**src/rtl/pio_cmd_sequencer.sv**
```systemverilog
// pio_cmd_sequencer
// Sequences commands from the HPS over the 32-bit PIO pair. Each command is
// either handled internally (NOP, QUERY, illegal opcode) or handed to the
// FPGA-side engine over a valid/ready handshake. The coded response is shown
// on hps_resp with hps_status high until the HPS drops req.
// Optional build macro: PIO_CMD_TIMEOUT_EN adds an engine watchdog that
// aborts a stuck command after TIMEOUT_CYC cycles.
`timescale 1ns/1ps

module pio_cmd_sequencer #(
    parameter logic [7:0] VALID_OP_MASK = 8'b0011_1111,
    parameter int         TIMEOUT_CYC   = 1000000,
    parameter int         CNT_W         = 16
) (
    input  logic        clk,
    input  logic        reset,
    input  logic [31:0] hps_cmd,
    output logic [31:0] hps_resp,
    output logic        hps_status,
    output logic        eng_valid,
    input  logic        eng_ready,
    output logic [2:0]  eng_opcode,
    output logic [27:0] eng_payload,
    input  logic        eng_done,
    input  logic [29:0] eng_result,
    output logic        eng_abort,
    output logic        busy
);

    localparam logic [2:0] OP_NOP       = 3'd0;
    localparam logic [2:0] OP_QUERY     = 3'd6;
    localparam logic [1:0] CODE_OK      = 2'b00;
    localparam logic [1:0] CODE_ILLEGAL = 2'b01;

    typedef enum logic [2:0] {
        IDLE,
        ISSUE,
        WAIT_DONE,
        RESPOND,
        WAIT_ACK
    } state_t;

    state_t           state;
    state_t           next_state;
    logic             armed;
    logic [CNT_W-1:0] counter;
    logic [1:0]       pend_code;
    logic [1:0]       pend_code_next;
    logic [29:0]      pend_result;
    logic [29:0]      pend_result_next;
    logic             latch_cmd;
    logic             load_pend;

    logic             req;
    logic [2:0]       cmd_op;
    logic [27:0]      cmd_payload;
    logic             op_legal;

    assign req         = hps_cmd[31];
    assign cmd_op      = hps_cmd[30:28];
    assign cmd_payload = hps_cmd[27:0];
    assign op_legal    = VALID_OP_MASK[cmd_op] || (cmd_op == OP_NOP) || (cmd_op == OP_QUERY);

`ifdef PIO_CMD_TIMEOUT_EN
    localparam logic [1:0] CODE_TIMEOUT = 2'b10;

    logic [31:0] timer;
    logic        expire;
    logic        complete;

    assign complete = ((state == ISSUE) && eng_ready && eng_done) ||
                      ((state == WAIT_DONE) && eng_done);
`else
    localparam int unused_timeout_cyc = TIMEOUT_CYC;
`endif

    // Next-state decode plus the strobes that load the command and pending response
    always_comb begin
        next_state       = state;
        latch_cmd        = 1'b0;
        load_pend        = 1'b0;
        pend_code_next   = CODE_OK;
        pend_result_next = '0;
`ifdef PIO_CMD_TIMEOUT_EN
        expire           = 1'b0;
`endif
        case (state)
            IDLE: begin
                if (armed && req) begin
                    latch_cmd = 1'b1;
                    if (!op_legal) begin
                        next_state     = RESPOND;
                        load_pend      = 1'b1;
                        pend_code_next = CODE_ILLEGAL;
                    end else if (cmd_op == OP_NOP) begin
                        next_state = RESPOND;
                        load_pend  = 1'b1;
                    end else if (cmd_op == OP_QUERY) begin
                        next_state       = RESPOND;
                        load_pend        = 1'b1;
                        pend_result_next = 30'(counter);
                    end else begin
                        next_state = ISSUE;
                    end
                end
            end
            ISSUE: begin
                if (eng_ready) begin
                    if (eng_done) begin
                        next_state       = RESPOND;
                        load_pend        = 1'b1;
                        pend_result_next = eng_result;
                    end else begin
                        next_state = WAIT_DONE;
                    end
                end
            end
            WAIT_DONE: begin
                if (eng_done) begin
                    next_state       = RESPOND;
                    load_pend        = 1'b1;
                    pend_result_next = eng_result;
                end
            end
            RESPOND: begin
                next_state = WAIT_ACK;
            end
            WAIT_ACK: begin
                if (!req) begin
                    next_state = IDLE;
                end
            end
            default: begin
                next_state = IDLE;
            end
        endcase
`ifdef PIO_CMD_TIMEOUT_EN
        if (((state == ISSUE) || (state == WAIT_DONE)) &&
            (timer == 32'(TIMEOUT_CYC - 1)) && !complete) begin
            expire           = 1'b1;
            next_state       = RESPOND;
            load_pend        = 1'b1;
            pend_code_next   = CODE_TIMEOUT;
            pend_result_next = '0;
        end
`endif
    end

    // State register
    always_ff @(posedge clk or posedge reset) begin
        if (reset) begin
            state <= IDLE;
        end else begin
            state <= next_state;
        end
    end

    // Registered outputs, arming flag, pending response and completed-command counter
    always_ff @(posedge clk or posedge reset) begin
        if (reset) begin
            hps_resp    <= '0;
            hps_status  <= 1'b0;
            eng_valid   <= 1'b0;
            eng_opcode  <= '0;
            eng_payload <= '0;
            busy        <= 1'b0;
            armed       <= 1'b0;
            counter     <= '0;
            pend_code   <= CODE_OK;
            pend_result <= '0;
        end else begin
            if (!req) begin
                armed <= 1'b1;
            end
            if (latch_cmd) begin
                eng_opcode  <= cmd_op;
                eng_payload <= cmd_payload;
            end
            if (load_pend) begin
                pend_code   <= pend_code_next;
                pend_result <= pend_result_next;
            end
            eng_valid <= (next_state == ISSUE);
            busy      <= (next_state != IDLE);
            if (state == RESPOND) begin
                hps_resp   <= {pend_code, pend_result};
                hps_status <= 1'b1;
                if (pend_code == CODE_OK) begin
                    counter <= counter + CNT_W'(1);
                end
            end
            if ((state == WAIT_ACK) && !req) begin
                hps_status <= 1'b0;
            end
        end
    end

`ifdef PIO_CMD_TIMEOUT_EN
    // Engine watchdog timer and the one-cycle abort pulse on expiry
    always_ff @(posedge clk or posedge reset) begin
        if (reset) begin
            timer     <= '0;
            eng_abort <= 1'b0;
        end else begin
            eng_abort <= expire;
            if ((state == IDLE) && (next_state == ISSUE)) begin
                timer <= '0;
            end else if ((state == ISSUE) || (state == WAIT_DONE)) begin
                timer <= timer + 32'd1;
            end
        end
    end
`else
    assign eng_abort = 1'b0;
`endif

endmodule

```
**config.mk**
```make
export PLATFORM = ihp-sg13g2
export DESIGN_NAME = pio_cmd_sequencer
export DESIGN_NICKNAME = d
export VERILOG_FILES = /design/src/rtl/pio_cmd_sequencer.sv
export SDC_FILE = /design/constraint.sdc
export NUM_CORES = 1
export LEC_CHECK = 0
export BUFFER_PORTS_ARGS = -buffer_cell sg13g2_buf_2
export CAP_MARGIN = 20
export CORE_MARGIN = 22
export CORE_UTILIZATION = 52
export DETAILED_ROUTE_END_ITERATION = 12
export GPL_TIMING_DRIVEN = 0
export PLACE_DENSITY = 0.84
export SLEW_MARGIN = 20
export SYNTH_ARGS = -nofsm -noshare
export SYNTH_HDL_FRONTEND = slang
export SYNTH_SLANG_ARGS = --single-unit
export TNS_END_PERCENT = 5
```
**constraint.sdc**
```tcl
create_clock -name clk -period 2.7 [get_ports clk]
set_input_delay 0 -clock clk [delete_from_list [all_inputs] [get_ports clk]]
set_output_delay 0 -clock clk [all_outputs]
set_load 0.05 [all_outputs]
```
# == Word level (Yosys, flattened, before mapping) ==
# Memories as Yosys holds them, arrays and structs flattened.
# Cells that the tools add are included.
# W data, S select, Z words.
# totals
regBits,118
out_inout_bits,67
mem_count,1
in_bits,66
romBits,8
word_cells,62
# op_classes
reduce_logical,11
eq_ne,6
addsub,1
mux,31
order_cmp,1
# mem_list
memory,depth,word_bits,rd,rd_clocked_by_memory_dff,write_ports,line,source
(name not given),8,1,1,0,0,62,assign op_legal = VALID_OP_MASK[cmd_op] || (cmd_op == OP_NOP) || (cmd_op == OP_QUERY);
# op_table
op,count
$pmux W30 S3,1
$mux W16,4
$mux W30,2
$add A16 B1 Y16 const B,1
$mux W1,15
$pmux W3 S5,1
$mux W3,4
$eq A3 B1 Y1 const B,2
$eq A3 B2 Y1 const B,2
$eq A3 B3 Y1 const B,2
$logic_not A3 Y1,2
$mux W2,3
$lt A3 B4 Y1 const B,1
$pmux W1 S3,1
$reduce_bool A3 Y1,1
$logic_and A1 B1 Y1,2
$logic_not A2 Y1,1
$logic_or A1 B1 Y1,2
$reduce_and A2 Y1,1
$reduce_bool A2 Y1,1
$logic_not A1 Y1,1

# == Longest topological paths before layout ==
# Gate-level depths: netlist (run 1).
# logic_depth
depth_word,8
depth_mapped,7
depth_no_buf,4

# == Least setup slack after synthesis (run 1) ==
# OpenSTA, ideal clock, no wires.
# synth_timing
kind,flip-flop to flip-flop
from,reg state[1]
to,reg counter[11]
setup_slack_ns,1.570
setup_time_ns,0.123
synth_period_minus_slack_ns,1.130
n_path_buf,1
arrival_time_ns,1.007
path_stages_with_launch,6
required_time_ns,2.577
path_cell_list,dfrbpq_1 buf_8 nand3b_1 nor4_2 nand4_1 xnor2_1
# synth_via
elab_chain_cells,2
# synth_lines
item,line,source
"start, declared",43,state_t state;
"start signal, assigned",154,state <= next_state;
$eq A3 B2 Y1,185,if (state == RESPOND) begin
$reduce_and A2 Y1 (no line),--,
"end signal, assigned",189,counter <= counter + CNT_W'(1);
"end, declared",46,logic [CNT_W-1:0] counter;
# No other way between the ends.
# A chain may end at the register's enable or synchronous reset.

# == Worst setup path in the final report (run 1) ==
# layout_timing
from,reg state[1]
to,reg pend_result[13]
# layout_via
elab_chain_cells,2
word_cells_on_any_way,5
cone_classes,eq/ne: 2; mux: 2; reduce/logical: 1
# layout_lines
item,line,source
"$eq A3 B2 Y1, or another cell as far along",87,case (state)
$pmux W30 S3 or $pmux W1 S3 (tied branches),87,
"end signal, assigned",181,pend_result <= pend_result_next;
"end, declared",49,logic [29:0] pend_result;
# Several ways; a longest one is shown, not always the timed one.

==> metrics.yaml, run 1 <==
pwr:
  leakage_nw: 352.6
  power_w: 0.007008
  ir_drop_uv: 13130
  p_per_area_nw_per_um2: 581.5
synth:
  synth-simple-area-share_pct: 8.979
  yosys.area.top_type_share_pct: 67.11
  syn_inst: 395
  ys_seq_area_share_pct: 67.11
  syn_area_um2: 8468
  synthFlopType: "dfrbpq_1"
  syn_avg_cell_area_um2: 21.44
  ys_warn_count: 1
  yosysMostFrequentCell: "dfrbpq_1"
  synth_compound_area_share_pct: 9.935
  synth_comb_area_leader: "compound AO/OA/AOI/OAI gates"
  synthTopCellsByCount: "dfrbpq_1 (116), o21ai_1 (63), nand2_1 (50)"
  synth_seq_cells: 116
  netlist-cell-type-count: 26
  synth.area.mux_share_pct: 6.857
  synthXorXnorAreaFrac_pct: 2.914
  ys_top_cells_by_area: "dfrbpq_1 (67%), mux2_1 (6.9%), o21ai_1 (6.8%)"
  synth_top_area_cell: "dfrbpq_1"
floorplanning:
  die_x_um: 171.6
  n_tap_cell: 0
  die-area_um2: 29450
  design.core.area_um2: 15870
  rows: 33
  io_pins: 133
  initial_core_util_pct: 53.37
  chipHeight_um: 171.6
drt:
  dr.pass1.iters: 4
  drc: 0
  wl_per_cell_um: 29.20
  drt_iter0_markers: 233
  viasPerCell: 5.740
  drt_wl_total_um: 20410
  vias: 4012
  ant_nets: 0
setup_path:
  cp-endpoint: "pend_result[13]"
  r2r-end: "pend_result[13]"
  reg2reg_depth: 9
  rr_startpoint: "state[1]"
  worst-path-max-fanout: 8
  worst-endpoint-arrival_ns: 2.18
  worstSetupStartpointType: "flip-flop"
  required_ns: 2.98
  crit_type: "flip-flop to flip-flop"
  crit_start: "state[1]"
  critPathCaptureType: "flip-flop"
  rrSetupSlack_ns: 0.80
clocking:
  cts_made_buffers: 49
  cts_tree: "built"
  clkTransAtPathRegs_ns: 0.04
  clkLatencyLatePin_ns: 0.43
  clock_path_buffers: 3
  cts_num_sinks: 116
  hold_buffers: 73
  cts_resized: 0
  cts_root_buffer: "buf_4"
  cts_setup_buffers: 0
  htree_levels: 5
min_path:
  min_path_type: "primary input to asynchronous set/reset pin"
placed_design:
  io_buffer_count: 130
  hpwlAfterDp_um: 14240
  gpl.final_weighted_congestion: 0.5140
  place_area_um2: 9937
cells_and_area:
  drive_gt1_share_pct: 26.18
  antenna_cells: 0
  fin_area_um2: 12050
  fin_nets: 755
  area_growth_pct: 42.32
timing:
  setup_viol: 0
  rsz0062_at_grt: "false"
  holdWs_ns: 0.05549
  max_freq_mhz: 526.6
  slew_headroom_pct: 85.94
  final-hold-violation-count: 0
  fin_skew_ns: 0.01673
  drv_slew: 0
  worst_pin_slew_ns: 0.3525
  period_minus_slack_ns: 1.899
  final.setup.tns_ns: 0
  drv_fanout: 1
  min_period_over_period_pct: 70.33
grt:
  grtUsageTotal_pct: 9.472
  grt_overflow: 0
  grt_pass1_wl_um: 30040
  antenna_found_initial: 0
  grt_max_degree: 17
  grt_pass1_vias: 4003
status:
  violations: "max-fanout violations"
  outcome: "finished with violations"
flow_run:
  drv_cap: 0
-- where the power goes --
group | total (W) | switching, W | internal [W]
Combinational | 0.00212 | 0.00137 | 0.000754
Sequential | 0.00347 | 0.000212 | 0.00325
Clock | 0.00142 | 0.000529 | 0.000891
-- how the worst min path moves through the flow --
stage	startpoint	end	slack, ns	cells after the start
5_1_grt	reset	pend_result[4]	0.03	3
4_1_cts	reset	pend_result[4]	0.02	3
3_5_place_dp	eng_result[20]	pend_result[20]	0.17	3
6_report	reset	pend_result[4]	0.06	3
2_1_floorplan	hps_cmd[31]	armed	0.07	1
3_3_place_gp	hps_cmd[31]	armed	0.15	2
-- cell type report --
type | instances | area, um2
sequential | 116 | 5683
fill | 600 | 3816
timing repair buffer | 242 | 2654
multi-input combinational | 224 | 2429
clock buffer | 49 | 856.4
inverter | 33 | 179.6
buffer | 21 | 168.7
clock inverter | 12 | 65.32
tie | 2 | 14.52
-- routing by layer --
layer / GRT usage, % / wire, um
Metal2: 27.98 / 12200
Metal3: 11.42 / 7207
Metal4: 0.6959 / 1000
Metal5: 0 / 0
-- logic make-up (layout without fill, tap and decap cells) --
| kind of cell | count (synthesis) | in the layout |
|---|---|---|
| AOI/OAI and AO/OA | 88 | 88 |
| xor gates and xnor gates | 17 | 17 |
| buffers and inverters | 54 | 357 |
| DFF | 116 | 116 |
| muxes | 32 | 32 |
| other | 1 | 2 |
| and+or+nand+nor | 87 | 87 |
-- sequential cells by signal (all words and copies together), names as in the netlist --
| name | count |
|---|---|
| busy | 1 |
| eng_opcode | 3 |
| hps_resp | 31 |
| counter | 16 |
| armed | 1 |
| pend_code | 1 |
| pend_result | 30 |
| hps_status | 1 |
| state | 3 |
| eng_payload | 28 |
| eng_valid | 1 |
-- per-stage QoR --
stage / utilization, % / cells / worst slack [ns]
global placement: 60.85 / 526 / -0.1196
global route: 75.95 / 699 / 0.7020
detailed placement: 62.63 / 565 / 1.139
floorplan: - / 396 / 0.5034
CTS: 75.95 / 699 / 0.8761
finish: 75.95 / 699 / 0.8011
-- layout by cell type (no fill, tap or decap), drive strengths merged --
cell and n:
a21o 3, a21oi 4, a22oi 18, and2 1, and3 2, and4 1
buf 239, dfrbpq 116, dlygate4sd3 73, inv 45, mux2 32, nand2 50
nand2b 9, nand3 6, nand3b 3, nand4 2, nor2 3, nor2b 3
nor3 3, nor4 2, o21ai 63, or3 2, tielo 2, xnor2 12
xor2 5
-- worst max-delay path: stages, from the launching register on --
cell and delay [ns]:
dfrbpq_1 0.18, buf_8 0.08, buf_1 0.14, nand3b_1 0.15
a21oi_1 0.25, buf_1 0.17, buf_1 0.18, a22oi_1 0.12
dlygate4sd3_1 0.44, o21ai_1 0.05
Power figures use the tool's default switching activity.
==> run 2, diff against run 1 <==
Clock period 2.7 ns to 1.8 ns, I/O delays scaled along.
==> run 2 against run 1 <==
Against the previous run:
- the run still ends with max-fanout violations unresolved
- count of clock-buffer cells in the layout did not move
- sequential cell count unchanged
- worst hold slack improved by 0.050 ns
- critical path depth down 3
- via count increased by 0.12%
- sequential power grew 50%
- non-clock buffer count is 3 lower
- clock skew shrank 0.0057 ns
- final area down 0.23%
- global-route usage increased by 0.069 points
==> metrics.yaml, run 2 (synthesized netlist as in run 1, its figures left out) <==
status:
  outcome: "finished with violations"
  violations: "max-fanout violations"
pwr:
  ir_drop_uv: 14180
  power_switching_share_pct: 30.34
  clkPwrFrac_pct: 20.3
  pwr-share-seq_pct: 49.4
  p_per_area_nw_per_um2: 877.0
  power.switching_w: 0.003199
  leakage_nw: 350.8
  power.internal_w: 0.007346
  p_comb_share_pct: 30.2
drt:
  drt_wl_total_um: 20550
  vias: 4017
  drc: 0
  viasPerCell: 5.772
  wl_per_cell_um: 29.53
  drt_iter0_markers: 234
  dr.pass1.iters: 4
  ant_nets: 0
floorplanning:
  die_x_um: 171.6
  io_pins: 133
  design.core.area_um2: 15870
  n_tap_cell: 0
  die-area_um2: 29450
  chipHeight_um: 171.6
  initial_core_util_pct: 53.37
  rows: 33
setup_path:
  rr_startpoint: "state[0]"
  required_ns: 2.10
  rrSetupSlack_ns: 0.09
  worst-endpoint-arrival_ns: 2.01
  crit_type: "flip-flop to flip-flop"
  reg2reg_depth: 6
  critPathCaptureType: "flip-flop"
  worst-path-max-fanout: 7
  r2r-end: "pend_code[0]"
  worstSetupStartpointType: "flip-flop"
grt:
  metal4_usage_pct: 0.2372
  grt_max_degree: 17
  metal2_usage_pct: 28.23
  antenna_found_initial: 0
  metal3_usage_pct: 11.81
  grt_overflow: 0
  grtUsageTotal_pct: 9.540
  grt_pass1_wl_um: 30230
  grt_pass1_vias: 4051
  busiest_layer: "Metal2"
clocking:
  cts_tree: "built"
  cts_root_buffer: "buf_4"
  clock_path_buffers: 3
  cts_num_sinks: 116
  htree_levels: 5
  cts_made_buffers: 49
  cts_setup_buffers: 0
  clkLatencyLatePin_ns: 0.43
  clkTransAtPathRegs_ns: 0.03
placed_design:
  hpwlAfterDp_um: 13790
  io_buffer_count: 130
  gpl.final_weighted_congestion: 0.5151
timing:
  setup_viol: 0
  final-hold-violation-count: 0
  rsz0062_at_grt: "false"
  min_period_over_period_pct: 95.15
  final.setup.tns_ns: 0
  drv_fanout: 1
  max_freq_mhz: 583.9
  fin_skew_ns: 0.01100
  worst_pin_slew_ns: 0.3690
  period_minus_slack_ns: 1.713
  drv_slew: 0
  slew_headroom_pct: 85.28
min_path:
  hold_path_depth: 3
  whs_endpoint: "armed"
  min-delay-start: "hps_cmd[31]"
  min_path_type: "primary input to flip-flop"
cells_and_area:
  regMostFlops: "hps_resp"
  area_growth_pct: 42.00
  antenna_cells: 0
  drive_gt1_share_pct: 27.16
  final_util_pct: 75.78
  final_cell_mix: "buf_2 (132), dfrbpq_1 (116), dlygate4sd3_1 (70)"
  fin_nets: 752
  num-fill-cells: 606
  largest_reg_flops: 31
  final_common_cell: "buf_2"
  largestRegisters: "hps_resp x31, pend_result x30, eng_payload x28"
flow_run:
  drv_cap: 0
-- run 2: per-stage QoR --
stage | hold WS, ns | power (W) | cells | cell area (um2) | setup slack [ns]
after floorplan | 0.07329 | 0.007217 | 396 | 8477 | 0.5753
after global placement | 0.1527 | 0.008013 | 526 | 9656 | 0.1929
after detailed placement | 0.1630 | 0.008190 | 565 | 9939 | 0.2230
after CTS | 0.08845 | 0.01044 | 696 | 12000 | 0.007538
after global routing | 0.07421 | 0.01096 | 696 | 12020 | 0.01349
final | 0.1059 | 0.01055 | 696 | 12020 | 0.08724
-- run 2: area by class of cell --
| cell class | instances | area [um2] | area share, % |
|---|---|---|---|
| Sequential cell | 116 | 5683 | 47.26 |
| Clock inverter | 12 | 65.32 | 0.5432 |
| Inverter | 33 | 181.4 | 1.509 |
| Multi-Input combinational cell | 224 | 2446 | 20.34 |
| Buffer | 21 | 168.7 | 1.403 |
| Clock buffer | 49 | 856.4 | 7.122 |
| Timing Repair Buffer | 239 | 2609 | 21.70 |
| Tie cell | 2 | 14.52 | 0.1207 |
-- run 2: timing repair --
action                                 4_1_cts  5_1_grt
gates resized for setup                      0        5
setup endpoints to repair                    0        2
endpoints found under the hold margin       71        0
hold buffers                                70        0
-- run 2: power by group through the flow --
stage / clock network (W) / registers (W) / logic (W)
6_report: 0.00214 / 0.00521 / 0.00319
5_1_grt: 0.00229 / 0.00528 / 0.00339
2_1_floorplan: 0 / 0.00617 / 0.00105
3_5_place_dp: 0 / 0.00521 / 0.00297
4_1_cts: 0.00212 / 0.00518 / 0.00314
3_3_place_gp: 0 / 0.00518 / 0.00283
-- run 2: how the worst max path moves through the flow --
stage | start | to | cells past startpoint
floorplan | reset | armed | 1
global placement | reset | hps_resp[15] | 2
detailed placement | state[1] | pend_result[20] | 9
CTS | state[1] | pend_result[11] | 9
global route | state[0] | pend_code[0] | 6
finish | state[0] | pend_code[0] | 6
-- run 2: metal layers --
metal / share of wire (%) / wire length, um
Metal5: 0 / 0
Metal4: 3.9 / 798
Metal3: 35 / 7238
Metal2: 61 / 12520
-- run 2: critical path: stages (launching register included) --
cell and delay [ns]:
dfrbpq_1 0.22, nand2b_2 0.17, nor3_2 0.24, nand3_1 0.13, dlygate4sd3_1 0.40, a22oi_1 0.07, dlygate4sd3_1 0.37
==> run 3, diff against run 2 <==
Settings changed: CORE_ASPECT_RATIO from default to 0.5, CORE_MARGIN 22 to default.
==> run 3 against run 2 <==
Against the previous run:
- the run still ends with max-fanout violations unresolved
- first-iteration DRC count up 8.1%
- final cell count down 0.57%
- clock skew down 0.0045 ns
- core utilization up 4.7 points
- via count up 5.5%
- worst hold slack worse by 0.067 ns
- sequential power about the same
- count of clock-buffer cells in the layout unchanged
- sequential share of layout area down 2.1 points
- largest power group unchanged
- highest routed layer is now Metal5
==> metrics.yaml, run 3 (synthesized netlist as in run 1, its figures left out) <==
grt:
  grt_pass1_wl_um: 33570
  grt_overflow: 0
  grtUsageTotal_pct: 11.17
  grt_pass1_vias: 4365
  antenna_found_initial: 0
  grt_max_degree: 17
timing:
  worst_pin_slew_ns: 0.3459
  slew_headroom_pct: 86.21
  drv_slew: 0
  period_minus_slack_ns: 1.618
  min_period_over_period_pct: 89.91
  drv_fanout: 1
  final.setup.tns_ns: 0
  max_freq_mhz: 617.9
  setup_viol: 0
  setup_ws_ns: 0.1817
  fin_skew_ns: 0.006550
  rsz0062_at_grt: "false"
  final-hold-violation-count: 0
cells_and_area:
  antenna_cells: 0
  final_common_cell: "buf_2"
  largest_reg_flops: 31
  final_util_pct: 80.49
  drive_gt1_share_pct: 26.59
  area_growth_pct: 48.75
  regMostFlops: "hps_resp"
  fin_nets: 748
  largestRegisters: "hps_resp x31, pend_result x30, eng_payload x28"
  final_cell_mix: "buf_2 (130), dfrbpq_1 (116), dlygate4sd3_1 (67)"
setup_path:
  required_ns: 2.04
  worst-endpoint-arrival_ns: 1.86
  rr_startpoint: "state[1]"
  worstSetupStartpointType: "flip-flop"
  crit_start: "state[1]"
  worst-path-max-fanout: 8
  crit_type: "flip-flop to flip-flop"
  critPathCaptureType: "flip-flop"
placed_design:
  hpwlAfterDp_um: 13220
  post-place-ws_ns: 0.2161
  gpl.final_weighted_congestion: 0.5019
  io_buffer_count: 130
floorplanning:
  chipHeight_um: 125.2
  design.core.area_um2: 15650
  die_x_um: 215.5
  initial_core_util_pct: 54.11
  rows: 23
  io_pins: 133
  n_tap_cell: 0
  die-area_um2: 26980
clocking:
  cts_tree: "built"
  htree_levels: 5
  cts_num_sinks: 116
  cts_root_buffer: "buf_8"
  cts_made_buffers: 49
  clkTransAtPathRegs_ns: 0.02
  clkLatencyLatePin_ns: 0.36
  clock_path_buffers: 3
drt:
  wl_per_cell_um: 32.62
  dr.pass1.iters: 4
  ant_nets: 0
  drt_wl_total_um: 22570
  vias: 4238
  drc: 0
  viasPerCell: 6.124
  drt_iter0_markers: 253
status:
  outcome: "finished with violations"
  violations: "max-fanout violations"
pwr:
  p_per_area_nw_per_um2: 970.8
  ir_drop_uv: 24770
  leakage_nw: 333.4
flow_run:
  drv_cap: 0
min_path:
  min_path_type: "primary input to asynchronous set/reset pin"
## run 3: final timing paths
kind | endpoint | slack [ns] | depth (start not counted)
max | pend_code[0] | 0.18 | 7
min | eng_payload[15] | 0.04 | 3
max reg2reg | pend_code[0] | 0.18 | 7
min reg2reg | counter[15] | 0.28 | 1
max in group asynchronous | eng_payload[14] | 1.20 | 5
min in group clk | armed | 0.16 | 3
## run 3: routing by layer
layer / routed length, um / GRT usage, % / part of all wire, % / up-vias
Metal1: - / - / - / 2015
Metal2: 12650 / 29.62 / 56 / 2063
Metal3: 8718 / 15.49 / 39 / 157
Metal4: 1194 / 1.232 / 5.3 / 3
Metal5: 9 / 0 / 0.040 / -
## run 3: final cells by class
| type | count | area, um2 |
|---|---|---|
| Timing Repair Buffer | 235 | 2549 |
| Sequential cell | 116 | 5683 |
| Clock inverter | 12 | 65.32 |
| Inverter | 33 | 181.4 |
| Fill cell | 495 | 3054 |
| Clock buffer | 49 | 1504 |
| Tie cell | 2 | 14.52 |
| Multi-Input combinational cell | 224 | 2429 |
| Buffer | 21 | 168.7 |
## run 3: repair_timing
| action | CTS | global route |
|---|---|---|
| setup buffers | 0 | 1 |
| endpoints found under the setup margin | 0 | 1 |
| hold buffers | 67 | 0 |
| resized for setup | 0 | 0 |
| hold endpoints to repair | 68 | 0 |
## run 3: critical path, stage by stage (launching register included)
cell	delay (ns)
dfrbpq_1	0.18
buf_8	0.08
buf_1	0.13
nor3_2	0.12
nand3_1	0.10
dlygate4sd3_1	0.40
a22oi_1	0.09
dlygate4sd3_1	0.40
## run 3: through the flow
stage / hold WS (ns) / instance area [um2] / total power, W / instances
global route: 0.05251 / 12600 / 0.01261 / 692
CTS: 0.02307 / 12590 / 0.01207 / 691
floorplan: 0.07329 / 8477 / 0.007217 / 396
global placement: 0.1511 / 9656 / 0.008011 / 526
finish: 0.03896 / 12600 / 0.01223 / 692
detailed placement: 0.1632 / 9925 / 0.008181 / 563
## run 3: power by group
part | switching [W] | internal [W] | total [W]
Clock | 0.00110 | 0.00265 | 0.00375
Combinational | 0.00213 | 0.00111 | 0.00324
Sequential | 0.000353 | 0.00489 | 0.00524
